`src/rtl/synchronizer.sv`:
```
// Multi-flop CDC synchronizer: each bit of in passes through STAGES flops on the destination clock.
// Meant for Gray-coded pointers, where the source changes at most one bit per transfer.
module synchronizer #(
  parameter int               WIDTH       = 32,
  parameter int               STAGES      = 2,
  parameter logic [WIDTH-1:0] RESET_VALUE = {WIDTH{1'b0}}
) (
  input  logic             clk,
  input  logic             rst_n,
  input  logic [WIDTH-1:0] in,
  output logic [WIDTH-1:0] out
);

  // Fewer than two flops gives no metastability protection, so reject it at elaboration.
  if (STAGES < 2 || STAGES > 4) begin : gen_bad_stages
    $error("synchronizer: STAGES must be in the range 2..4");
  end

  (* ASYNC_REG = "TRUE" *) logic [WIDTH-1:0] stage_q [STAGES];
  logic [WIDTH-1:0] stage_d [STAGES];

  for (genvar i = 0; i < STAGES; i++) begin : gen_stage
    if (i == 0) begin : gen_first
      assign stage_d[i] = in;
    end else begin : gen_rest
      assign stage_d[i] = stage_q[i-1];
    end
  end

  always_ff @(posedge clk or negedge rst_n) begin
    if (!rst_n) begin
      for (int i = 0; i < STAGES; i++) begin
        stage_q[i] <= RESET_VALUE;
      end
    end else begin
      stage_q <= stage_d;
    end
  end

  assign out = stage_q[STAGES-1];

endmodule

```
`config.mk`:
```
export PLATFORM = asap7
export DESIGN_NAME = synchronizer
export DESIGN_NICKNAME = d
export VERILOG_FILES = /design/src/rtl/synchronizer.sv
export SDC_FILE = /design/constraint.sdc
export NUM_CORES = 1
export LEC_CHECK = 0
export ABC_CLOCK_PERIOD_IN_PS = 160
export BUFFER_PORTS_ARGS = -buffer_cell BUFx2_ASAP7_75t_R
export CORE_AREA = 1 1 8.9 9.1
export CORNER = TC
export DETAILED_ROUTE_END_ITERATION = 8
export DIE_AREA = 0 0 9.9 10.1
export GPL_TIMING_DRIVEN = 0
export PLACE_DENSITY = 0.9
export SYNTH_ARGS = -nofsm -noshare
export SYNTH_HDL_FRONTEND = slang
export SYNTH_SLANG_ARGS = --single-unit
```
`constraint.sdc`:
```
# times in ps, capacitances in fF
create_clock -name clk -period 160 [get_ports clk]
set_clock_uncertainty 20 [all_clocks]
set_input_delay 32 -clock clk [delete_from_list [all_inputs] [get_ports clk]]
set_output_delay 32 -clock clk [all_outputs]
set_load 3 [all_outputs]
```
`asap7_excerpts/config.mk`:
```
# Excerpt of asap7/config.mk
# The design's config.mk overrides what is set with ?=.
export DONT_USE_CELLS          = *x1p*_ASAP7* *xp*_ASAP7*
export DONT_USE_CELLS          += SDF* ICG*
export PLACE_DENSITY ?= 0.60
export MIN_ROUTING_LAYER       ?= M2
export MIN_CLK_ROUTING_LAYER   ?= M4
export MAX_ROUTING_LAYER       ?= M7
```
`asap7_excerpts/tech.lef`:
```
# Excerpt of asap7/lef/asap7_tech_1x_201209.lef
LAYER M1
  TYPE ROUTING ;
  DIRECTION VERTICAL ;
  PITCH 0.036 ;
  WIDTH 0.018 ;
END M1
LAYER M2
  TYPE ROUTING ;
  DIRECTION HORIZONTAL ;
  WIDTH 0.018 ;
  PITCH 0.045 0.036 ;
END M2
LAYER M3
  TYPE ROUTING ;
  DIRECTION VERTICAL ;
  PITCH 0.036 ;
  WIDTH 0.018 ;
END M3
LAYER M4
  TYPE ROUTING ;
  DIRECTION HORIZONTAL ;
  PITCH 0.048 ;
  WIDTH 0.024 ;
END M4
LAYER M5
  TYPE ROUTING ;
  DIRECTION VERTICAL ;
  PITCH 0.048 ;
  WIDTH 0.024 ;
END M5
LAYER M6
  TYPE ROUTING ;
  DIRECTION HORIZONTAL ;
  PITCH 0.064 ;
  WIDTH 0.032 ;
END M6
LAYER M7
  TYPE ROUTING ;
  DIRECTION VERTICAL ;
  PITCH 0.064 ;
  WIDTH 0.032 ;
  TYPE ROUTING ;
  DIRECTION VERTICAL ;
END M7
# Excerpt of asap7/lef/asap7sc7p5t_28_R_1x_220121a.lef
SITE asap7sc7p5t
  CLASS CORE ;
  SIZE 0.054 BY 0.270 ;
END asap7sc7p5t
```
`asap7_excerpts/setRC.tcl`:
```
# Excerpt of asap7/setRC.tcl
# kohm/um and fF/um, for estimates until the routed wires are extracted.
set_layer_rc -layer M2 -resistance 4.62311E-02 -capacitance 1.84542E-01
set_layer_rc -layer M3 -resistance 3.63251E-02 -capacitance 1.53955E-01
set_layer_rc -layer M4 -resistance 2.03083E-02 -capacitance 1.89434E-01
set_layer_rc -layer M5 -resistance 1.93005E-02 -capacitance 1.71593E-01
set_layer_rc -layer M6 -resistance 1.18619E-02 -capacitance 1.76146E-01
set_layer_rc -layer M7 -resistance 1.25311E-02 -capacitance 1.47030E-01
set_wire_rc -signal -resistance 3.23151E-02 -capacitance 1.73323E-01
set_wire_rc -clock -resistance 5.13971E-02 -capacitance 1.44549E-01
```
`asap7_excerpts/cells.lib`:
```
/* An excerpt, not the whole library; the values are those that the flow read. It holds, for a
   selection of cell families, the type with the most total area after synthesis of the first run.
   Some cells of the worst setup path after synthesis of the first run are included. Some of that
   path's arcs have their delay table, with only the index points near the path's slews and loads.
   Further tables are examples, with their first few index points only. Units and nominal
   conditions, the same in each file, are given once. Other cells, attributes and tables are
   omitted. */
/* asap7/lib/NLDM/asap7sc7p5t_INVBUF_RVT_TT_nldm_220122.lib.gz */
library (asap7sc7p5t_INVBUF_RVT_TT_nldm_211120) {
  delay_model : table_lookup;
  capacitive_load_unit (1,ff);
  leakage_power_unit : "1pW";
  time_unit : "1ps";
  voltage_unit : "1V";
  nom_temperature : 25;
  nom_voltage : 0.7;
  operating_conditions (PVT_0P7V_25C) {
    process : 1;
    temperature : 25;
    voltage : 0.7;
  }
  lu_table_template (delay_template_7x7_x1) {
    variable_1 : input_net_transition;
    variable_2 : total_output_net_capacitance;
  }
  cell (BUFx2_ASAP7_75t_R) {
    area : 0.0729;
    leakage_power () {
      value : 136.426;
    }
    pin (Y) {
      direction : output;
      function : "A";
      timing () {
        related_pin : "A";
        timing_sense : positive_unate;
        timing_type : combinational;
        cell_rise (delay_template_7x7_x1) {
          index_1 ("5, 10, 20");
          index_2 ("2.88, 5.76");
          values ( \
            "20.4947, 26.5415", \
            "22.2233, 28.3809", \
            "25.515, 31.5351" \
          );
        }
      }
    }
    pin (A) {
      direction : input;
      capacitance : 0.534279;
    }
  }
  cell (INVx3_ASAP7_75t_R) {
    area : 0.0729;
    leakage_power () {
      value : 153.476;
    }
    pin (Y) {
      direction : output;
      function : "!A";
      timing () {
        related_pin : "A";
        timing_sense : negative_unate;
        timing_type : combinational;
        cell_rise (delay_template_7x7_x1) {
          index_1 ("10, 20, 40, 80");
          index_2 ("1.44, 2.88");
          values ( \
            "7.34111, 9.49277", \
            "9.74644, 12.6132", \
            "12.9711, 17.0825", \
            "17.4145, 23.0968" \
          );
        }
      }
    }
    pin (A) {
      direction : input;
      capacitance : 1.76686;
    }
  }
}
/* asap7/lib/NLDM/asap7sc7p5t_SEQ_RVT_TT_nldm_220123.lib */
library (asap7sc7p5t_SEQ_RVT_TT_nldm_220123) {
  lu_table_template (delay_template_7x7) {
    variable_1 : input_net_transition;
    variable_2 : total_output_net_capacitance;
  }
  power_lut_template (passive_power_template_7x1) {
    variable_1 : input_transition_time;
  }
  cell (DFFASRHQNx1_ASAP7_75t_R) {
    area : 0.37908;
    leakage_power () {
      value : 288.555;
    }
    pin (QN) {
      direction : output;
      function : "IQN";
      timing () {
        related_pin : "CLK";
        timing_sense : non_unate;
        timing_type : rising_edge;
        cell_fall (delay_template_7x7) {
          index_1 ("5, 10");
          index_2 ("0.72, 1.44, 2.88");
          values ( \
            "52.3163, 58.133, 67.2161", \
            "54.0278, 59.8579, 68.9454" \
          );
        }
      }
    }
    pin (CLK) {
      direction : input;
      capacitance : 0.462899;
      internal_power () {
        when : "(!D * !RESETN * !SETN * !QN)";
        rise_power (passive_power_template_7x1) {
          index_1 ("5, 10, 20");
          values ( \
            "0.267014, 0.264108, 0.259228" \
          );
        }
      }
    }
    pin (D) {
      direction : input;
      capacitance : 0.561679;
    }
    pin (RESETN) {
      direction : input;
      capacitance : 0.73979;
    }
    pin (SETN) {
      direction : input;
      capacitance : 1.07945;
    }
    ff (IQN,IQNN) {
      clear : "!SETN";
      clocked_on : "CLK";
      next_state : "!D";
      preset : "!RESETN";
    }
  }
}
```
[Word-level counts from Yosys, hierarchy flattened]
Index checks and enable logic that the tools add are counted.
Word-level totals
  register bits after elaboration: 64
  input port bits: 34
  output and inout port bits: 32
  word-level logic and storage cells: 2

[Logic depth before layout (Yosys ltp)]
Gate-level depths: netlist of the first run.
  word-level depth: 0
  depth in mapped cells: 2
  mapped depth without buffers: 1

[Least setup slack after synthesis of the first run]
OpenSTA, ideal clock, no wires.
  path type: reg2out
  start: register stage_q, in the netlist out[0]
  end: output out[0]
  arrival time: 90.1 ps
  required time: 108.0 ps
  setup slack: 17.9 ps
  stages on the path, launching flop included: 3
  buffers on the path: 1
  cell sequence: DFFASRHQNx1 -> INVx3 -> BUFx2
RTL lines
  from (decl): RTL line 19  | (* ASYNC_REG = "TRUE" *) logic [WIDTH-1:0] stage_q [STAGES];
  from (signal assigned): RTL line 36  | stage_q <= stage_d;
  to (decl): RTL line 11  | output logic [WIDTH-1:0] out
No word-level cell between the ends.

[Worst setup path in the final report of the first run]
  start: register stage_q, in the netlist out[22]
  end: output out[22]
No word-level cell between the ends.

[Cells and area after synthesis of the first run, for the excerpt's cell types]
Cells by type
  DFFASRHQNx1: count 64, area 24.261 µm²
  INVx3: count 64, area 4.666 µm²
  BUFx2: count 32, area 2.333 µm²
  types not in the excerpt (1): count 1, area 0.044 µm²
  total: count 161, area 31.303 µm²

[Cell delays on the worst setup path before layout of the first run]
OpenSTA, ideal clock, no wires.
Launch
  path type: reg2out
  clock arrival at the launching flip-flop: 0.0 ps
Arcs
  DFFASRHQNx1: pins CLK->QN, edges rise->fall, input slew 0.0 ps, load 1.77 fF, cell delay 58.5 ps, arrival at the output 58.5 ps
  INVx3: pins A->Y, edges fall->rise, input slew 30.1 ps, load 0.53 fF, cell delay 9.2 ps, arrival at the output 67.6 ps
  BUFx2: pins A->Y, edges rise->rise, input slew 9.9 ps, load 3.00 fF, cell delay 22.5 ps, arrival at the output 90.1 ps
At the end point
  arrival time: 90.1 ps
  required time: 108.0 ps
  setup slack: 17.9 ps

==> results of run 1 <==
## stage by stage
stage,utilization,power (mW),worst slack [ps]
2_1_floorplan,-,0.471,17.9
3_3_place_gp,0.660,0.508,-0.0962
3_5_place_dp,0.660,0.510,-2.76
4_1_cts,0.808,0.864,-52.4
5_1_grt,0.839,0.904,-59.6
6_report,0.839,0.879,-52.6
## layout by cell type, fill, tap and decap left out
master,instances
BUFx2_ASAP7_75t_R,171
INVx3_ASAP7_75t_R,65
DFFASRHQNx1_ASAP7_75t_R,64
TIEHIx1_ASAP7_75t_R,64
BUFx6f_ASAP7_75t_R,32
BUFx10_ASAP7_75t_R,3
BUFx8_ASAP7_75t_R,1
## cell families after synthesis
logic type | count (synthesis)
buffers and inverters | 96
DFF | 64
other | 1
## flip-flops by register name, summed over array words and instances (netlist names)
name and cells:
out 32, stage_q 32
## final cells by class
| type | count | area [sq um] |
|---|---|---|
| tie cells | 64 | 2.80 |
| clock inverters | 1 | 0.0729 |
| clock buffers | 14 | 1.52 |
| flip-flops and latches | 64 | 24.3 |
| well taps | 58 | 1.69 |
| fillers | 223 | 9.90 |
| repair buffers | 193 | 16.4 |
| inverters | 64 | 4.67 |
## layer usage
layer  share of wire  up-vias
M2              0.25     1059
M3              0.60      139
M5             0.059        0
M7                 0        -
M6                 0        0
M1                 -      794
M4             0.084       46
## power groups by stage
| stage | clock (mW) | combinational, mW | sequential, mW |
|---|---|---|---|
| finish | 0.318 | 0.150 | 0.412 |
| global route | 0.334 | 0.157 | 0.413 |
| floorplan | 0 | 0.0487 | 0.422 |
| CTS | 0.318 | 0.135 | 0.412 |
| global placement | 0 | 0.0851 | 0.422 |
| detailed placement | 0 | 0.0865 | 0.423 |
## timing repair
| item | in CTS | in global routing |
|---|---|---|
| hold endpoints to repair | 32 | 13 |
| setup buffers | 0 | 0 |
| hold buffers | 102 | 26 |
| pin swaps | 0 | 0 |
| setup endpoints to repair | 32 | 32 |
| resized for setup | 64 | 0 |
## worst min-delay path by stage
stage                                        to   start  cells past startpoint  slack [ps]
final                     stage_q[41]$_DFF_PN0_   rst_n                      1       -0.09
after detailed placement  stage_q[44]$_DFF_PN0_  in[12]                      1          17
after floorplan                out[0]$_DFF_PN0_   rst_n                      0          -9
after CTS                 stage_q[37]$_DFF_PN0_   in[5]                      3         -19
after global placement    stage_q[40]$_DFF_PN0_   in[8]                      1          17
after global routing      stage_q[41]$_DFF_PN0_   rst_n                      1           4
==> results.md, run 1 <==
Status:
- The flow ran to the end, but the final reports show violations.
- The final reports fail on hold timing, setup timing.

Yosys:
- By count the netlist is led by DFFASRHQNx1_ASAP7_75t_R, INVx3_ASAP7_75t_R, BUFx2_ASAP7_75t_R.
- The share of synthesized cell area in full adder, half adder and majority cells is 0.
- The compound-cell area share of the yosys netlist was 0.
- Of the total synthesized cell area, the portion taken by XOR and XNOR cells is 0.
- The combinational family with the most area after synthesis is buffers and inverters.
- Synthesis produced a netlist whose cell count is between 150 and 200.
- The most frequently used flop master after synthesis is DFFASRHQNx1_ASAP7_75t_R.
- The post-synthesis cell type count is 4.
- Counting flops with an async set or reset pin after synthesis yields a share of 1.00.
- After synthesis the netlist holds a flip-flop and latch count of between 60 and 70.
- The share of the Yosys chip area taken by registers is 0.775.
- For this run, the number of Yosys warnings is 1.
- Of the total synthesized cell area, the portion taken by AND, OR, NAND and NOR gates is 0.
- By area the synthesized netlist is led by DFFASRHQNx1_ASAP7_75t_R, INVx3_ASAP7_75t_R, BUFx2_ASAP7_75t_R.
- The cell accounting for the most synthesized area is DFFASRHQNx1_ASAP7_75t_R.
- In this run the cell area of the synthesized design comes to 31.3 sq um.
- The average instance area after synthesis is slightly below 0.2 sq um.
- The fraction of synthesized cell area taken by the top area cell type is 0.775.

CTS:
- The CTS tree is built.
- At the later pin of the worst-skew pair, clock insertion delay measures roughly 60 ps.
- The clock tree synthesis step divided the H-tree into 3 levels.
- The clock slew at the register clock pins of the worst setup and hold paths is roughly 30 ps.
- The clock root buffer master is BUFx2_ASAP7_75t_R.
- In this run, CTS created clock tree buffers numbering 9.
- The number of buffers on the longest clock path is 2.
- The number of sinks on the clock net is between 60 and 70.

Hold path:
- The path class of the tightest hold or removal check is primary input to asynchronous set/reset pin.

Global routing:
- The first global-routing pass estimated roughly 900 um of wire.
- For this run, global-route usage on M3 was measured as 0.184.
- The overall global routing resource usage is 0.0719.
- The via count of the first global-routing pass is 2,085.
- Summed over all layers, the global routing overflow is 0.
- In the global route stage, M2 resource usage came out at 0.0964.
- Entering global routing, the biggest net connects 65 pins.
- The busiest layer in global routing is M3.
- For this run, global-route usage on M4 was measured as 0.0300.

Detailed routing:
- After detailed routing, the average wire length per cell comes to between 1 and 1.5 um.
- The via count is roughly 2,000.
- For this block, wires on M2 add up to roughly 150 um.
- After detailed routing, the number of vias per cell comes to around 4.4.
- The routed design uses 366 um of M3 wire.
- The count of nets left with antenna violations once routing finished came out at 0.
- Wires add up to 606 um.
- The number of detailed-routing iterations run before antenna repair is 4.
- The M4 wire length is a little over 50 um.
- For this run, design rule violations remaining after detail routing come to 0.
- The detailed router finished its first iteration with 25 violations.

Setup path:
- The kind of cell with the highest combined delay along the critical path is flip-flops.
- Following the worst setup path forward leads to its endpoint at out[22].
- The number of buffer and inverter instances along the worst setup path is 2.
- Tracing the worst setup path back leads to its startpoint at out[22]$_DFF_PN0_.
- The signal on the critical path passes through INVx3 > BUFx6f.
- The reg-to-reg endpoint is out[13]$_DFF_PN0_.
- On the worst path, the slowest cell contributes a delay of ~70 ps.
- The setup check on the worst reg-to-reg path leaves a slack of around 41 ps.
- Counting cells, the worst reg-to-reg path comes to 1.
- The type of the setup path with the least slack is flop to output pin.
- The type of element capturing the critical path is an output pin.
- STA classifies the critical path startpoint as a flop.
- For this design, the slowest cell found on the critical path is DFFASRHQNx1_ASAP7_75t_R.
- The peak fanout along the critical path is 1.
- The critical path required time is ~110 ps.
- The critical path runs through a total of 2 cells.
- The worst register-to-register path begins at stage_q[45]$_DFF_PN0_.
- The endpoint arrival time on the critical path is roughly 160 ps.

Finish:
- The net count reported at finish is 430.
- The fraction of final layout cells with drive strength greater than 1 is 0.680.
- The signed area change from the synthesized netlist to the final layout is 64.2%.
- For this run, the number of standard cells in the final layout without fillers is between 400 and 500.
- The number of diodes is 0.
- The area used by multi-input combinational logic is 0 sq um.
- The area of all placed cells without fillers is 51.4 sq um.
- In the layout the tool counted multi-input logic cells amounting to 0.

Place:
- The last weighted congestion value of the routability-driven placer is roughly 0.52.
- The placed wire-length estimate is a little over 300 um.
- The placed instances occupy a cell area of about 40 sq um.
- The count of buffers from port buffering is 65.
- Including well taps, the total number of placed cells is 347.

Timing:
- The worst pin sits at a relative slew slack of 0.150.
- The worst path setup slack after routing is -52.6 ps.
- The shortest clock period the worst path allows after layout is about 210 ps.
- The setup total negative slack is -1548 ps.
- The maximum clock frequency is about 4.7 GHz.
- The period utilization is 1.33.
- The worst hold slack is -0.0931 ps.
- Setup repair after global routing could not meet its margin everywhere.
- The number of pins exceeding their max-slew limit in the final report is 0.
- The hold violation total from the final report was 1.
- For the pin with the worst max-slew slack, the measured transition is 272 ps.
- The number of setup violations in the final report is 32.

Floorplan:
- Row generation in the floorplan step produced 29 rows.
- Pin placement for this block handled 66 I/O pins.
- The die covers about 100 sq um.
- The die is between 10 and 15 um tall.
- The core footprint is about 60 sq um.
- The die is around 10 um wide.
- The effective utilization at floorplan is 0.511.

Flow run:
- The number of maximum-capacitance violations is 0.

Power:
- The power per standard cell area is between 15,000 and 20,000 nW/um^2.
- The net switching power figure is 238 uW.
- Of the total power, the share spent switching nets is 0.270.
- The internal power is ~640 uW.
- The part of the total power dissipated in sequential elements is 0.468.
- The share of total power dissipated in the clock network is 0.361.
- The leakage power is 36.0 nW.
- Across the VDD grid, the largest voltage drop is just under 0.006 V.
- Of the total power, combinational logic draws 0.170.
Power figures use the tool's default switching activity.
==> inputs of run 2 (changes only) <==
==> config.mk (replaced) <==
export PLATFORM = asap7
export DESIGN_NAME = synchronizer
export DESIGN_NICKNAME = d
export VERILOG_FILES = /design/src/rtl/synchronizer.sv
export SDC_FILE = /design/constraint.sdc
export NUM_CORES = 1
export LEC_CHECK = 0
export ABC_CLOCK_PERIOD_IN_PS = 280
export BUFFER_PORTS_ARGS = -buffer_cell BUFx2_ASAP7_75t_R
export CORE_AREA = 1 1 8.6 8.8
export CORNER = TC
export DETAILED_ROUTE_END_ITERATION = 8
export DIE_AREA = 0 0 9.6 9.8
export GPL_TIMING_DRIVEN = 0
export PLACE_DENSITY = 0.95
export SYNTH_ARGS = -nofsm -noshare
export SYNTH_HDL_FRONTEND = slang
export SYNTH_SLANG_ARGS = --single-unit
==> constraint.sdc (replaced) <==
# times in ps, capacitances in fF
create_clock -name clk -period 280 [get_ports clk]
set_clock_uncertainty 20 [all_clocks]
set_input_delay 56 -clock clk [delete_from_list [all_inputs] [get_ports clk]]
set_output_delay 56 -clock clk [all_outputs]
set_load 3 [all_outputs]
==> run 2 against run 1 <==
The flow now finishes without violations. Global-route usage decreased by 0.24 points. Non-clock buffer count is 11 lower. Cell area down 6.0%. Wire length shrank 13%. Worst hold slack better by 6.5 ps. Setup slack improved by 75 ps. Combinational power down 53%. First-iteration DRC count is 56% lower. Critical path depth increased by 1. Clock power fell by 41%. Die area decreased by 5.9%. Critical path type unchanged. Largest cell class unchanged. Largest power group unchanged. Highest routed layer unchanged.
==> results.md, run 2 (synthesized netlist as in run 1, its figures left out) <==
Status:
- The flow ran to the end, and the final reports show no timing, DRC or antenna violations.

Timing:
- The setup total negative slack is 0 ps (+1548 ps).
- The number of pins exceeding their max-slew limit in the final report is 0 (unchanged).
- Derived from the worst setup path, the maximum achievable clock frequency is about 3.9 GHz.
- The worst hold slack is 6.37 ps (+6.47 ps).
- The worst path setup slack after routing came to 22.2 ps (+74.8 ps).
- The hold violation total from the final report is 0 (-1).
- The slew at the pin closest to its max-slew limit is 273 ps (+0.774 ps).
- The worst slew margin relative to its limit is 0.147 (-0.00242).
- The number of setup violations in the final report was 0 (-100%).
- Setup repair after global routing left no endpoint under its margin.
- The clock period could shrink to approximately 260 ps.
- The period utilization is 0.921.

Finish:
- The fraction of the core area covered by cells at the end of the flow is 0.846 (+0.00714).
- The number of non-filler instances in the completed layout came to 446 (-2.6%).
- The area of all placed cells without fillers is 48.3 sq um (-6.0%).
- The number of multi-input combinational cells in the layout is 0 (unchanged).
- The area used by multi-input combinational logic is 0 sq um (unchanged).
- The net count reported at finish is 419 (-2.6%).
- The library cells used most frequently in the layout, excluding fill and tap cells, are BUFx2_ASAP7_75t_R, INVx3_ASAP7_75t_R, DFFASRHQNx1_ASAP7_75t_R, TIEHIx1_ASAP7_75t_R, BUFx8_ASAP7_75t_R.
- Compared with the post-synthesis result, the final layout area differs by 54.4%.
- The number of diodes is 0 (unchanged).
- The fraction of final layout cells with drive strength greater than 1 is 0.672 (-0.00821).
- The most common cell after layout, fill and taps aside is BUFx2_ASAP7_75t_R.

Detailed routing:
- The violation count after the first detailed-route iteration is 11 (-56%).
- The remaining design rule violation count came to 0 (unchanged).
- The routed wire length came to 526 um (-13%).
- The via count is 1,908 (-6.4%).
- The average via count per standard cell is 4.28 (-3.9%).
- The per-cell routed wire length is 1.18 um (-11%).
- The number of detailed-routing iterations run before antenna repair was 3 (-1).
- The post-route antenna net violation count is 0 (unchanged).

Setup path:
- STA classifies the critical path endpoint as an output pin.
- The endpoint arrival time on the critical path came to 182 ps (+21 ps).
- The peak fanout along the critical path is 1 (unchanged).
- The worst reg2reg path depth was 1 (unchanged).
- The critical path is of the flop to output pin type.
- The worst setup path is launched from a flop.
- The critical path required time was 204 ps (+96 ps).

Floorplan:
- The height of the die is 9.80 um (-3.0%).
- The placement row count was 28 (-3.4%).
- The core footprint is 57.2 sq um (-6.8%).
- The number of placed I/O pins is 66 (unchanged).
- The floorplan die area came to 94.1 sq um (-5.9%).
- The horizontal extent of the die came to 9.60 um (-3.0%).
- The effective utilization at floorplan is 0.548 (+0.0371).

Flow run:
- The number of maximum-capacitance violations is 0 (unchanged).

Power:
- The power per standard cell area was 10,200 nW/um^2 (-40%).
- The worst IR drop on VDD is 0.00355 V (-40%).
- The final total power is 495 uW (-44%).
- The leakage power is 30.9 nW (-14%).

Global routing:
- The largest net degree at the start of global routing is 65 (unchanged).
- The overall global routing resource usage is 0.0695 (-0.00241).
- The total congestion overflow came to 0 (unchanged).
- The via count of the first global-routing pass was 1,899 (-8.9%).
- The first-pass GRT wire length is 777 um (-12%).

CTS:
- The H-tree level count is 3 (unchanged).
- The number of sinks on the clock net was 64 (unchanged).
- The post-cts resize count is 0 (-100%).
- The clock latency reported for the late side of the worst-skew pair came to 60 ps (about the same).
- The clock slew at the register clock pins of the worst setup and hold paths is 32 ps (+2 ps).
- The CTS tree is built.
- The number of buffers on the longest clock path is 2 (unchanged).
- The total CTS buffers is 9 (unchanged).
- The tree is rooted in a BUFx2_ASAP7_75t_R.

Place:
- The placed wire-length estimate was 316 um (+4.1%).
- The worst slack at placement is 92.5 ps (+95.3 ps).
- The placed instance area is 40.4 sq um (-0.14%).
- The last weighted congestion value of the routability-driven placer is 0.524 (+0.34%).
- The number of instances in the placed design is 345 (-0.58%).
- The count of buffers from port buffering is 65 (unchanged).

Hold path:
- The number of cells on the worst hold path is 3.
- The classification of the worst-slack hold path is primary input to flop.
==> run 2: changes by cell type in the layout (fill, tap and decap cells not counted), sizes merged <==
| cell | change |
|---|---|
| BUF | -10 |
==> run 2: what timing repair did <==
item / in CTS / in global routing
hold buffers: 64 / 21
endpoints found under the hold margin: 32 / 21
endpoints found under the setup margin: 0 / 0
setup buffers: 0 / 0
==> run 2: cell type report <==
| type | count | area [sq um] |
|---|---|---|
| inverter | 64 | 4.67 |
| tap | 56 | 1.63 |
| fill | 214 | 8.82 |
| timing repair buffer | 150 | 10.9 |
| clock inverter | 1 | 0.0729 |
| sequential | 64 | 24.3 |
| tie | 64 | 2.80 |
| clock buffer | 15 | 1.63 |
| buffer | 32 | 2.33 |
==> run 2: per-layer routing <==
metal / routed length, um / GRT usage
M5: 44 / 0.0513
M4: 47 / 0.0380
M7: 0 / 0
M6: 0 / 0
M2: 127 / 0.0905
M3: 306 / 0.159
==> run 2: critical path, stage by stage, from the launching register on <==
cell	delay [ps]
DFFASRHQNx1_ASAP7_75t_R	71
INVx3_ASAP7_75t_R	10
BUFx2_ASAP7_75t_R	17
BUFx2_ASAP7_75t_R	22
==> run 2: worst paths after layout <==
check | from | end | slack (ps)
max | out[18]$_DFF_PN0_ | out[18] | 22
min | in[26] | stage_q[58]$_DFF_PN0_ | 6
max reg2reg | stage_q[55]$_DFF_PN0_ | out[23]$_DFF_PN0_ | 163
min reg2reg | stage_q[60]$_DFF_PN0_ | out[28]$_DFF_PN0_ | 23
max in group asynchronous | rst_n | stage_q[36]$_DFF_PN0_ | 156
min in group asynchronous | rst_n | out[25]$_DFF_PN0_ | 22
==> run 2: report_power, final <==
group	internal, mW	total (mW)	switching (mW)	leakage (nW)
logic	0.0371	0.0704	0.0334	17.4
clock network	0.0992	0.189	0.0901	2.02
registers	0.225	0.235	0.0107	11.5
